### src/rtl/sequence_generator_1101.sv
// Burst generator for the serial pattern 1101, N patterns per burst, overlapped or not.
// Optional build macro SEQGEN_GAP_EN inserts a 0 gap bit between non-overlapped patterns.
module sequence_generator_1101 (
   input  logic       clk,
   input  logic       rst_n,
   input  logic       start,
   input  logic       mode,
   input  logic [3:0] count,
   output logic       data,
   output logic       valid,
   output logic       busy,
   output logic       done
);

   typedef enum logic [2:0] {
      IDLE = 3'd0,
      B0   = 3'd1,
      B1   = 3'd2,
      B2   = 3'd3,
      B3   = 3'd4,
`ifdef SEQGEN_GAP_EN
      GAP  = 3'd5,
`endif
      DONE = 3'd6
   } state_t;

   state_t     state_q, state_d;
   logic [3:0] remaining_q, remaining_d;
   logic       mode_q, mode_d;
   logic       data_q, data_d;
   logic       valid_q, valid_d;
   logic       busy_q, busy_d;
   logic       done_q, done_d;

   // Outputs are decoded from the next state so they appear registered alongside it.
   always_comb begin
      state_d     = state_q;
      remaining_d = remaining_q;
      mode_d      = mode_q;
      data_d      = 1'b0;
      valid_d     = 1'b0;
      busy_d      = 1'b0;
      done_d      = 1'b0;

      case (state_q)
         IDLE: begin
            if (start && (count != 4'd0)) begin
               mode_d      = mode;
               remaining_d = count;
               state_d     = B0;
            end
         end
         B0: state_d = B1;
         B1: state_d = B2;
         B2: state_d = B3;
         B3: begin
            if (remaining_q > 4'd1) begin
               remaining_d = remaining_q - 4'd1;
`ifdef SEQGEN_GAP_EN
               state_d     = mode_q ? B1 : GAP;
`else
               state_d     = mode_q ? B1 : B0;
`endif
            end else begin
               remaining_d = 4'd0;
               state_d     = DONE;
            end
         end
`ifdef SEQGEN_GAP_EN
         GAP: state_d = B0;
`endif
         DONE: state_d = IDLE;
         default: state_d = IDLE;
      endcase

      case (state_d)
         B0, B1, B3: begin
            data_d  = 1'b1;
            valid_d = 1'b1;
            busy_d  = 1'b1;
         end
         B2: begin
            valid_d = 1'b1;
            busy_d  = 1'b1;
         end
`ifdef SEQGEN_GAP_EN
         GAP: begin
            valid_d = 1'b1;
            busy_d  = 1'b1;
         end
`endif
         DONE: done_d = 1'b1;
         default: ;
      endcase
   end

   always_ff @(posedge clk or negedge rst_n) begin
      if (!rst_n) begin
         state_q     <= IDLE;
         remaining_q <= 4'd0;
         mode_q      <= 1'b0;
         data_q      <= 1'b0;
         valid_q     <= 1'b0;
         busy_q      <= 1'b0;
         done_q      <= 1'b0;
      end else begin
         state_q     <= state_d;
         remaining_q <= remaining_d;
         mode_q      <= mode_d;
         data_q      <= data_d;
         valid_q     <= valid_d;
         busy_q      <= busy_d;
         done_q      <= done_d;
      end
   end

   assign data  = data_q;
   assign valid = valid_q;
   assign busy  = busy_q;
   assign done  = done_q;

endmodule

### config.mk
export PLATFORM = ihp-sg13g2
export DESIGN_NAME = sequence_generator_1101
export DESIGN_NICKNAME = d
export VERILOG_FILES = /design/src/rtl/sequence_generator_1101.sv
export SDC_FILE = /design/constraint.sdc
export NUM_CORES = 1
export LEC_CHECK = 0
export BUFFER_PORTS_ARGS = -buffer_cell sg13g2_buf_2
export CAP_MARGIN = 15
export CELL_PAD_IN_SITES_DETAIL_PLACEMENT = 0
export CELL_PAD_IN_SITES_GLOBAL_PLACEMENT = 1
export CORE_AREA = 18 18 81 84
export DETAILED_ROUTE_END_ITERATION = 10
export DIE_AREA = 0 0 99 102
export GPL_TIMING_DRIVEN = 0
export PLACE_DENSITY = 0.55
export SYNTH_ARGS = -nofsm -noshare
export SYNTH_HDL_FRONTEND = slang
export SYNTH_SLANG_ARGS = --single-unit
### constraint.sdc
create_clock -name clk -period 2.38 [get_ports clk]
set_input_delay 0.476 -clock clk [delete_from_list [all_inputs] [get_ports clk]]
set_output_delay 0.476 -clock clk [all_outputs]
set_load 0.1 [all_outputs]
; After elaboration in Yosys (flattened, before gate mapping)
; Cells that the tools add are included.
; W data, S select, Z words.
[op_classes]
addsub = 1
order_cmp = 1
eq_ne = 10
muxes = 10
reduce_logical = 8
[ops]
columns = op, n
row1 = $pmux W3 S5, 1
row2 = $eq A3 B2 Y1 const B, 4
row3 = $eq A3 B3 Y1 const B, 3
row4 = $mux W4, 2
row5 = $pmux W4 S2, 1
row6 = $eq A3 B1 Y1 const B, 2
row7 = $mux W3, 2
row8 = $gt A4 B1 Y1 const B, 1
row9 = $reduce_and A2 Y1, 2
row10 = $reduce_bool A4 Y1, 1
row11 = $reduce_or A4 Y1, 1
row12 = $sub A4 B1 Y4 const B, 1
row13 = $logic_not A3 Y1, 1
row14 = $mux W1, 3
row15 = $reduce_or A3 Y1, 1
row16 = $mux W2, 1
row17 = $ne A2 B2 Y1 const B, 1
row18 = $reduce_bool A2 Y1, 1
row19 = $logic_and A1 B1 Y1, 1
[totals]
register_bits = 11

; Longest topological paths before layout
; Gate-level depths: netlist of the first run.
[depth]
ltp_word = 7
ltp_mapped = 5
mapped_depth_nobuf = 4

; Least setup slack after synthesis of the first run
; OpenSTA, ideal clock, no wires.
[synth_timing]
path_kind = register to output
startpoint = register, netlist name busy
endpoint = output port valid
t_arrival_ns = 0.860
setup_slack_ns = 1.044
path_stages_with_launch = 2
path_buffers = 1
path_cell_list = dfrbpq_1 -> buf_1
[synth_rtl]
columns = element, line_no
row1 = "end, declared", 10  ; output logic valid,

==> impl_metrics.json, run 1 <==
{
  "rows": 17,
  "synth_area_leader_cell": "dfrbpq_1",
  "die_height_um": 102,
  "reg2reg_depth": 6,
  "synthesis.nets": 76,
  "grt_pass1_wl_um": 3200,
  "crit_arrival_ns": 0.62,
  "leakagePower_nw": 174,
  "critPathMaxStageDelay_ns": 0.21,
  "postCtsSetupBuffers": 0,
  "drv_slew": 0,
  "holdPathEnd": "mode_q",
  "p_sw_frac": 0.359,
  "final_common_cell": "buf_2",
  "total_power_mw": 0.820,
  "cts.sinks": 11,
  "grt_max_degree": 9,
  "finalSetupTns_ns": 0,
  "clock.fmax_mhz": 916,
  "wl_um": 1990,
  "final_cell_area_um2": 1280,
  "peakVddDrop_uv": 3280,
  "grt_usage": 0.0301,
  "top_usage_layer": "Metal2",
  "post_dp_cell_area_um2": 1250,
  "grt.metal2_usage": 0.0762,
  "area_growth_pct": 13.0,
  "synth_top_area_frac": 0.476,
  "post-route-min-period_ns": 1.09,
  "crit_path_max_fanout": 2,
  "min-delay-start": "mode_q",
  "path_class": "reg2out",
  "place.gp.congestion": 0.451,
  "ys_ff_latch": 11,
  "tap_cells": 0,
  "die-area_um2": 10100,
  "utilization": 0.319,
  "max_slew_margin": 0.908,
  "pre_cts_slack_ns": 1.16,
  "cts_buffers": 3,
  "start_util": 0.282,
  "antenna_found_initial": 0,
  "drt_iter0_markers": 8,
  "die_w_um": 99,
  "htreeDepth": 1,
  "ios": 12,
  "whs_path_depth": 1,
  "hp-class": "reg2reg",
  "syn_area_um2": 1130,
  "synth_cells": 68,
  "max_cap_violations": 0,
  "power_frac_clock": 0.079,
  "cts-root-buf": "buf_2",
  "cp-end-kind": "output pin",
  "skew_ns": 0.00864,
  "min_period_over_period": 0.458,
  "vias": 501,
  "seq_area_frac_synth": 0.476,
  "cts_tree": "done",
  "ys_types": 23,
  "outcome": "completed",
  "timing.rr.start": "state_q[2]",
  "cp.required_ns": 1.90,
  "p_sw_mw": 0.294,
  "drv_fanout": 0,
  "crit_chain": "buf_1 > buf_2",
  "cts.clk_slew.worst_paths_ns": 0.07,
  "final_cell_mix": "buf_2 (15), o21ai_1 (11), dfrbpq_1 (11), mux2_1 (5)",
  "grt_pass1_vias": 543,
  "use_metal3": 0.0472,
  "first_pass_iters": 4,
  "intPower_mw": 0.525,
  "yosysWarnings": 1,
  "globalRouteOverflowTotal": 0,
  "routedWlPerCell_um": 23.4,
  "power_frac_seq": 0.513,
  "fin_ws_ns": 1.29,
  "setup_viol_count_final": 0,
  "cts_resized": 0,
  "synth_area_per_cell_um2": 16.6,
  "use_metal4": 0,
  "portBuffers": 11,
  "drc": 0,
  "postRouteAntennaNets": 0,
  "reg2reg_setup_slack_ns": 1.36,
  "cts_hold_buf": 0,
  "clk_path_buf_depth": 2,
  "synthTopCellsByArea": "dfrbpq_1 (48%), o21ai_1 (8.8%), mux2_1 (8.0%), a22oi_1 (3.8%), nor2_1 (2.6%)",
  "cp_slowest_cell": "buf_2",
  "diodes": 0,
  "core-area_um2": 4010,
  "powerDensity_nw_per_um2": 641,
  "finalHoldViolCount": 0,
  "dp.final_hpwl_um": 1580,
  "clk_latency_ns": 0.17,
  "reg2reg_to": "remaining_q[3]",
  "nets": 94,
  "drive_above_1_share": 0.224,
  "tightest_slew_ns": 0.231,
  "via_per_inst": 5.89,
  "grt_setup_unrepaired": "false",
  "crit_path_start_kind": "flip-flop",
  "pwr-share-comb": 0.409
}
critical path: cells and delay by family (launching register included):
family / cells / cell delay, ns
buf+inv: 2 / 0.27
flops: 1 / 0.19
through the flow:
step	cells	hold WS, ns
after global routing	85	0.350
after floorplan	68	0.291
after global placement	79	0.309
after detailed placement	81	0.310
final	85	0.326
after CTS	85	0.331
how the worst max path moves through the flow:
| stage | to | startpoint |
|---|---|---|
| after floorplan | valid | busy |
| after global placement | mode_q | count[0] |
| after detailed placement | mode_q | count[0] |
| after CTS | valid | busy |
| after global routing | valid | busy |
| final | valid | busy |
flip-flops by register name, summed over array words and instances, names as in the netlist:
register     cells
remaining_q      4
state_q          3
busy             1
data             1
done             1
mode_q           1
routing by layer:
metal / vias up / routed length, um
Metal5: - / 0
Metal4: 0 / 0
Metal3: 0 / 826
Metal2: 217 / 1170
Metal1: 284 / -
layout make-up:
type,instances,area [um2]
Fill cell,273,2730
Multi-Input combinational cell,52,552
Clock inverter,1,5.44
Timing Repair Buffer,13,114
Buffer,3,30.8
Inverter,2,10.9
Sequential cell,11,539
Clock buffer,3,27.2
synthesized netlist by cell type:
library cell   n
and2_1         3
buf_2          1
nand3_1        3
inv_1          2
nor2b_1        2
nand2_1        3
a21oi_1        2
nand3b_1       1
nand2b_1       3
nor3_1         2
o21ai_1       11
a21o_1         2
nor3_2         1
buf_1          1
a22oi_1        4
nor2_1         4
nor4_2         1
mux2_1         5
or3_1          2
buf_4          1
dfrbpq_1      11
nor2_2         1
or2_1          2
power by group through the flow:
| stage | combinational [mW] | clock (mW) | sequential (mW) |
|---|---|---|---|
| after floorplan | 0.219 | 0 | 0.465 |
| after global placement | 0.334 | 0 | 0.426 |
| after detailed placement | 0.334 | 0 | 0.426 |
| after CTS | 0.338 | 0.0690 | 0.420 |
| after global routing | 0.370 | 0.0749 | 0.428 |
| final | 0.335 | 0.0645 | 0.421 |
kinds of logic (layout without fill, tap and decap cells):
family	Yosys count	after routing	share of synthesized area
buffers and inverters	5	22	0.0369
and+or+nand+nor	28	28	0.242
AOI/OAI and AO/OA	19	19	0.165
DFF	11	11	0.476
muxes	5	5	0.0801
Power figures use the tool's default switching activity.
==> inputs of run 2 (changes only) <==
--- a/config.mk
+++ b/config.mk
@@ -13,7 +13,7 @@
 export DETAILED_ROUTE_END_ITERATION = 10
 export DIE_AREA = 0 0 99 102
 export GPL_TIMING_DRIVEN = 0
-export PLACE_DENSITY = 0.55
+export PLACE_DENSITY = 0.57
 export SYNTH_ARGS = -nofsm -noshare
 export SYNTH_HDL_FRONTEND = slang
 export SYNTH_SLANG_ARGS = --single-unit
==> constraint.sdc (replaced) <==
create_clock -name clk -period 1 [get_ports clk]
set_input_delay 0.2 -clock clk [delete_from_list [all_inputs] [get_ports clk]]
set_output_delay 0.2 -clock clk [all_outputs]
set_load 0.1 [all_outputs]
==> run 2 against run 1 <==
  * Power grew 140%
  * Clock-buffer cell count is the same
  * Critical path depth increased by 3
  * Flip-flop and latch count stayed put
  * Register-to-register slack got worse by 1.3 ns
  * Clock power rose by 140%
  * Cell count unchanged
  * Utilization increased by 0.14 points
  * Sequential power is 140% higher
  * Die area is the same
  * Clock skew grew 0.0010 ns
==> impl_metrics.json, run 2 (same netlist as run 1, synthesis figures left out) <==
{
  "drt_iter0_markers": 18,
  "drv_fanout": 0,
  "drive_above_1_share": 0.259,
  "cts.sinks": 11,
  "cts_buffers": 3,
  "die_height_um": 102,
  "grt_pass1_vias": 538,
  "clk_latency_ns": 0.17,
  "grt_setup_unrepaired": "false",
  "cts_hold_buf": 0,
  "clock.fmax_mhz": 1050,
  "vias": 528,
  "rows": 17,
  "drc": 0,
  "cp-end-kind": "flip-flop",
  "grt_pass1_wl_um": 3260,
  "die_w_um": 99,
  "hp-class": "in2async",
  "final_cell_area_um2": 1280,
  "layout.cells.non_filler": 85,
  "startpoint": "state_q[1]",
  "post-route-min-period_ns": 0.949,
  "place.gp.congestion": 0.487,
  "path_class": "reg2reg",
  "die-area_um2": 10100,
  "final_cell_mix": "buf_2 (17), o21ai_1 (11), dfrbpq_1 (11), mux2_1 (5)",
  "crit_family": "multiplexers",
  "core-area_um2": 4010,
  "min_period_over_period": 0.949,
  "largestRegisters": "remaining_q (4), state_q (3)",
  "top_register": "remaining_q",
  "crit_chain": "or2_1 > buf_4 > nor3_2 > mux2_1 > mux2_1",
  "cts-root-buf": "buf_2",
  "finalSetupTns_ns": 0,
  "cpMostUsedCell": "mux2_1",
  "via_per_inst": 6.21,
  "max_slew_margin": 0.905,
  "leakagePower_nw": 174,
  "postRouteAntennaNets": 0,
  "crit_path_start_kind": "flip-flop",
  "timing.rr.start": "state_q[1]",
  "final_common_cell": "buf_2",
  "cp_num_buf_inv": 1,
  "cts_resized": 1,
  "drv_slew": 0,
  "cp_slowest_cell": "dfrbpq_1",
  "tap_cells": 0,
  "cts_tree": "done",
  "dp.cells": 81,
  "crit_path_max_fanout": 8,
  "nets": 94,
  "setup_viol_count_final": 0,
  "skew_ns": 0.00968,
  "largest_reg_flops": 4,
  "area_growth_pct": 13.5,
  "grt_usage": 0.0304,
  "first_pass_iters": 4,
  "cp.required_ns": 1.06,
  "powerDensity_nw_per_um2": 1530,
  "peakVddDrop_uv": 5980,
  "dp.final_hpwl_um": 1550,
  "finalHoldViolCount": 0,
  "critPathMaxStageDelay_ns": 0.25,
  "crit_arrival_ns": 1.01,
  "grt_max_degree": 9,
  "portBuffers": 11,
  "postCtsSetupBuffers": 0,
  "diodes": 0,
  "post_dp_cell_area_um2": 1250,
  "ios": 12,
  "routedWlPerCell_um": 23.4,
  "wl_um": 1990,
  "tightest_slew_ns": 0.238,
  "start_util": 0.282,
  "antenna_found_initial": 0,
  "cts.clk_slew.worst_paths_ns": 0.07,
  "outcome": "completed",
  "htreeDepth": 1,
  "clk_path_buf_depth": 2,
  "globalRouteOverflowTotal": 0,
  "max_cap_violations": 0
}
## run 2: cell types whose count changed in the layout (fill, tap and decap cells not counted)
| cell | previous run | this run |
|---|---|---|
| buf_1 | 3 | 1 |
| inv_2 | 0 | 1 |
| inv_1 | 3 | 2 |
| buf_2 | 15 | 17 |
## run 2: worst paths after layout
kind,to,slack [ns],cells past startpoint
setup / recovery,remaining_q[2],0.05,5
hold / removal,state_q[2],0.22,1
setup reg to reg,remaining_q[2],0.05,5
hold reg to reg,mode_q,0.33,1
max in group asynchronous,data,0.47,2
min in group clk,mode_q,0.23,2
## run 2: cell type report
cell class | instances | area (um2)
buffer | 3 | 32.7
clock buffer | 3 | 27.2
clock inverter | 1 | 5.44
fill | 279 | 2730
inverter | 2 | 12.7
multi-input combinational | 52 | 552
sequential | 11 | 539
timing repair buffer | 13 | 116
## run 2: power by group
group / switching [mW] / internal (mW)
Combinational: 0.479 / 0.328
Clock: 0.0912 / 0.0630
Sequential: 0.131 / 0.868
Total: 0.701 / 1.26
## run 2: stage by stage
step / util / hold slack [ns] / power [mW] / setup slack (ns)
finish: 0.320 / 0.221 / 1.96 / 0.0508
global route: 0.320 / 0.211 / 2.09 / 0.00299
CTS: 0.320 / 0.221 / 1.97 / 0.0387
detailed placement: 0.311 / 0.311 / 1.81 / 0.0215
global placement: 0.308 / 0.312 / 1.81 / 0.0591
floorplan: - / 0.291 / 1.63 / 0.0474
## run 2: metal layers
layer	part of all wire	GRT usage	routed length (um)	up-vias
Metal1	-	-	-	283
Metal2	0.53	0.0790	1050	234
Metal3	0.44	0.0457	880	11
Metal4	0.028	0	55	0
Metal5	0	0	0	-
==> inputs of run 3 (changes only) <==
--- a/config.mk
+++ b/config.mk
@@ -7,7 +7,7 @@
 export LEC_CHECK = 0
 export BUFFER_PORTS_ARGS = -buffer_cell sg13g2_buf_2
 export CAP_MARGIN = 15
-export CELL_PAD_IN_SITES_DETAIL_PLACEMENT = 0
+export CELL_PAD_IN_SITES_DETAIL_PLACEMENT = 1
 export CELL_PAD_IN_SITES_GLOBAL_PLACEMENT = 1
 export CORE_AREA = 18 18 81 84
 export DETAILED_ROUTE_END_ITERATION = 10
==> run 3 against run 2 <==
  * Critical path type unchanged
  * Global-route usage is 0.19 points higher
  * Critical path depth stayed put
  * Highest routed layer unchanged
  * Clock skew is 0.00052 ns lower
  * Cell count stayed put
  * Setup slack better by 0.035 ns
==> impl_metrics.json, run 3 (same netlist as run 1, synthesis figures left out) <==
{
  "outcome": "completed",
  "cts.clk_slew.worst_paths_ns": 0.07,
  "peakVddDrop_uv": 3300,
  "drv_slew": 0,
  "vias": 527,
  "p_sw_mw": 0.718,
  "htreeDepth": 1,
  "drt_iter0_markers": 33,
  "portBuffers": 11,
  "fillCellCount": 303,
  "nets": 94,
  "drc": 0,
  "max_cap_violations": 0,
  "dp.final_hpwl_um": 1660,
  "grt_max_degree": 9,
  "drv_fanout": 0,
  "cts_buffers": 3,
  "cts-root-buf": "buf_2",
  "clock.fmax_mhz": 1090,
  "top_register": "remaining_q",
  "power_frac_clock": 0.078,
  "skew_ns": 0.00916,
  "cp-end-kind": "flip-flop",
  "grt_setup_unrepaired": "false",
  "antenna_found_initial": 0,
  "hold_ws_ns": 0.221,
  "die_height_um": 102,
  "min_period_over_period": 0.915,
  "clk_latency_ns": 0.17,
  "core-area_um2": 4010,
  "routedWlPerCell_um": 25.2,
  "path_class": "reg2reg",
  "utilization": 0.321,
  "diodes": 0,
  "postRouteAntennaNets": 0,
  "crit_arrival_ns": 0.98,
  "place.gp.congestion": 0.487,
  "die-area_um2": 10100,
  "intPower_mw": 1.27,
  "area_growth_pct": 13.8,
  "finalHoldViolCount": 0,
  "largestRegisters": "remaining_q (4), state_q (3)",
  "power_frac_seq": 0.510,
  "reg2reg_to": "remaining_q[2]",
  "tap_cells": 0,
  "largest_reg_flops": 4,
  "seq_area_um2": 543,
  "post-route-min-period_ns": 0.915,
  "multiInputGateArea_um2": 552,
  "die_w_um": 99,
  "p_sw_frac": 0.361,
  "pwr-share-comb": 0.412,
  "rows": 17,
  "cts_tree": "done",
  "ios": 12,
  "final_common_cell": "buf_2",
  "powerDensity_nw_per_um2": 1540,
  "max_slew_margin": 0.906,
  "via_per_inst": 6.20,
  "grt_pass1_wl_um": 3490,
  "reg2reg_setup_slack_ns": 0.09,
  "clk_path_buf_depth": 2,
  "grt_pass1_vias": 589,
  "wl_um": 2140,
  "globalRouteOverflowTotal": 0,
  "cts.sinks": 11,
  "setup_viol_count_final": 0,
  "leakagePower_nw": 167,
  "tightest_slew_ns": 0.235,
  "final_cell_mix": "buf_2 (17), o21ai_1 (11), dfrbpq_1 (9), mux2_1 (5)",
  "cp.required_ns": 1.06,
  "start_util": 0.282,
  "finalSetupTns_ns": 0,
  "timing.rr.start": "state_q[1]",
  "crit_path_max_fanout": 8,
  "hp-class": "in2async",
  "grt_usage": 0.0322,
  "drive_above_1_share": 0.282,
  "reg2reg_depth": 5,
  "first_pass_iters": 3,
  "crit_path_start_kind": "flip-flop"
}
-- run 3: worst max path at each step --
stage | from | endpoint | depth (start not counted)
floorplan | busy | valid | 1
global route | state_q[1] | remaining_q[2] | 5
global placement | state_q[1] | remaining_q[2] | 5
finish | state_q[1] | remaining_q[2] | 5
detailed placement | state_q[2] | remaining_q[3] | 6
CTS | state_q[2] | state_q[0] | 5
-- run 3: power by group through the flow --
stage	logic, mW	registers (mW)	clock network, mW
3_3_place_gp	0.799	1.01	0
5_1_grt	0.894	1.03	0.179
3_5_place_dp	0.810	1.02	0
6_report	0.819	1.01	0.155
4_1_cts	0.817	1.00	0.161
2_1_floorplan	0.524	1.11	0
-- run 3: timing repair --
| action | in CTS | in global routing |
|---|---|---|
| resized for setup | 1 | 3 |
| setup endpoints to repair | 2 | 4 |
| hold buffers | 0 | 0 |
| setup buffers | 0 | 0 |
-- run 3: per-layer routing --
metal	vias to the layer above	routed length [um]	GRT usage
Metal2	240	1180	0.0851
Metal1	282	-	-
Metal5	-	0	0
Metal3	5	936	0.0476
Metal4	0	23	0
-- run 3: area by class of cell --
type / instances / share of cell area
buffer: 3 / 0.0254
clock buffer: 3 / 0.0211
clock inverter: 1 / 0.00423
inverter: 2 / 0.00986
multi-input combinational: 52 / 0.428
sequential: 11 / 0.421
timing repair buffer: 13 / 0.0901
-- run 3: critical path, cell delays in order (launching register included) --
cell,delay (ns)
dfrbpq_2,0.23
or2_1,0.12
buf_4,0.09
nor3_2,0.10
mux2_1,0.18
mux2_1,0.11
-- run 3: per-stage QoR --
step | cells | total power, mW | area [um2] | setup slack [ns]
2_1_floorplan | 68 | 1.63 | 1130 | 0.0474
3_3_place_gp | 79 | 1.81 | 1230 | 0.0591
3_5_place_dp | 81 | 1.83 | 1250 | 0.0202
4_1_cts | 85 | 1.98 | 1280 | 0.0425
5_1_grt | 85 | 2.11 | 1290 | 0.0177
6_report | 85 | 1.99 | 1290 | 0.0854
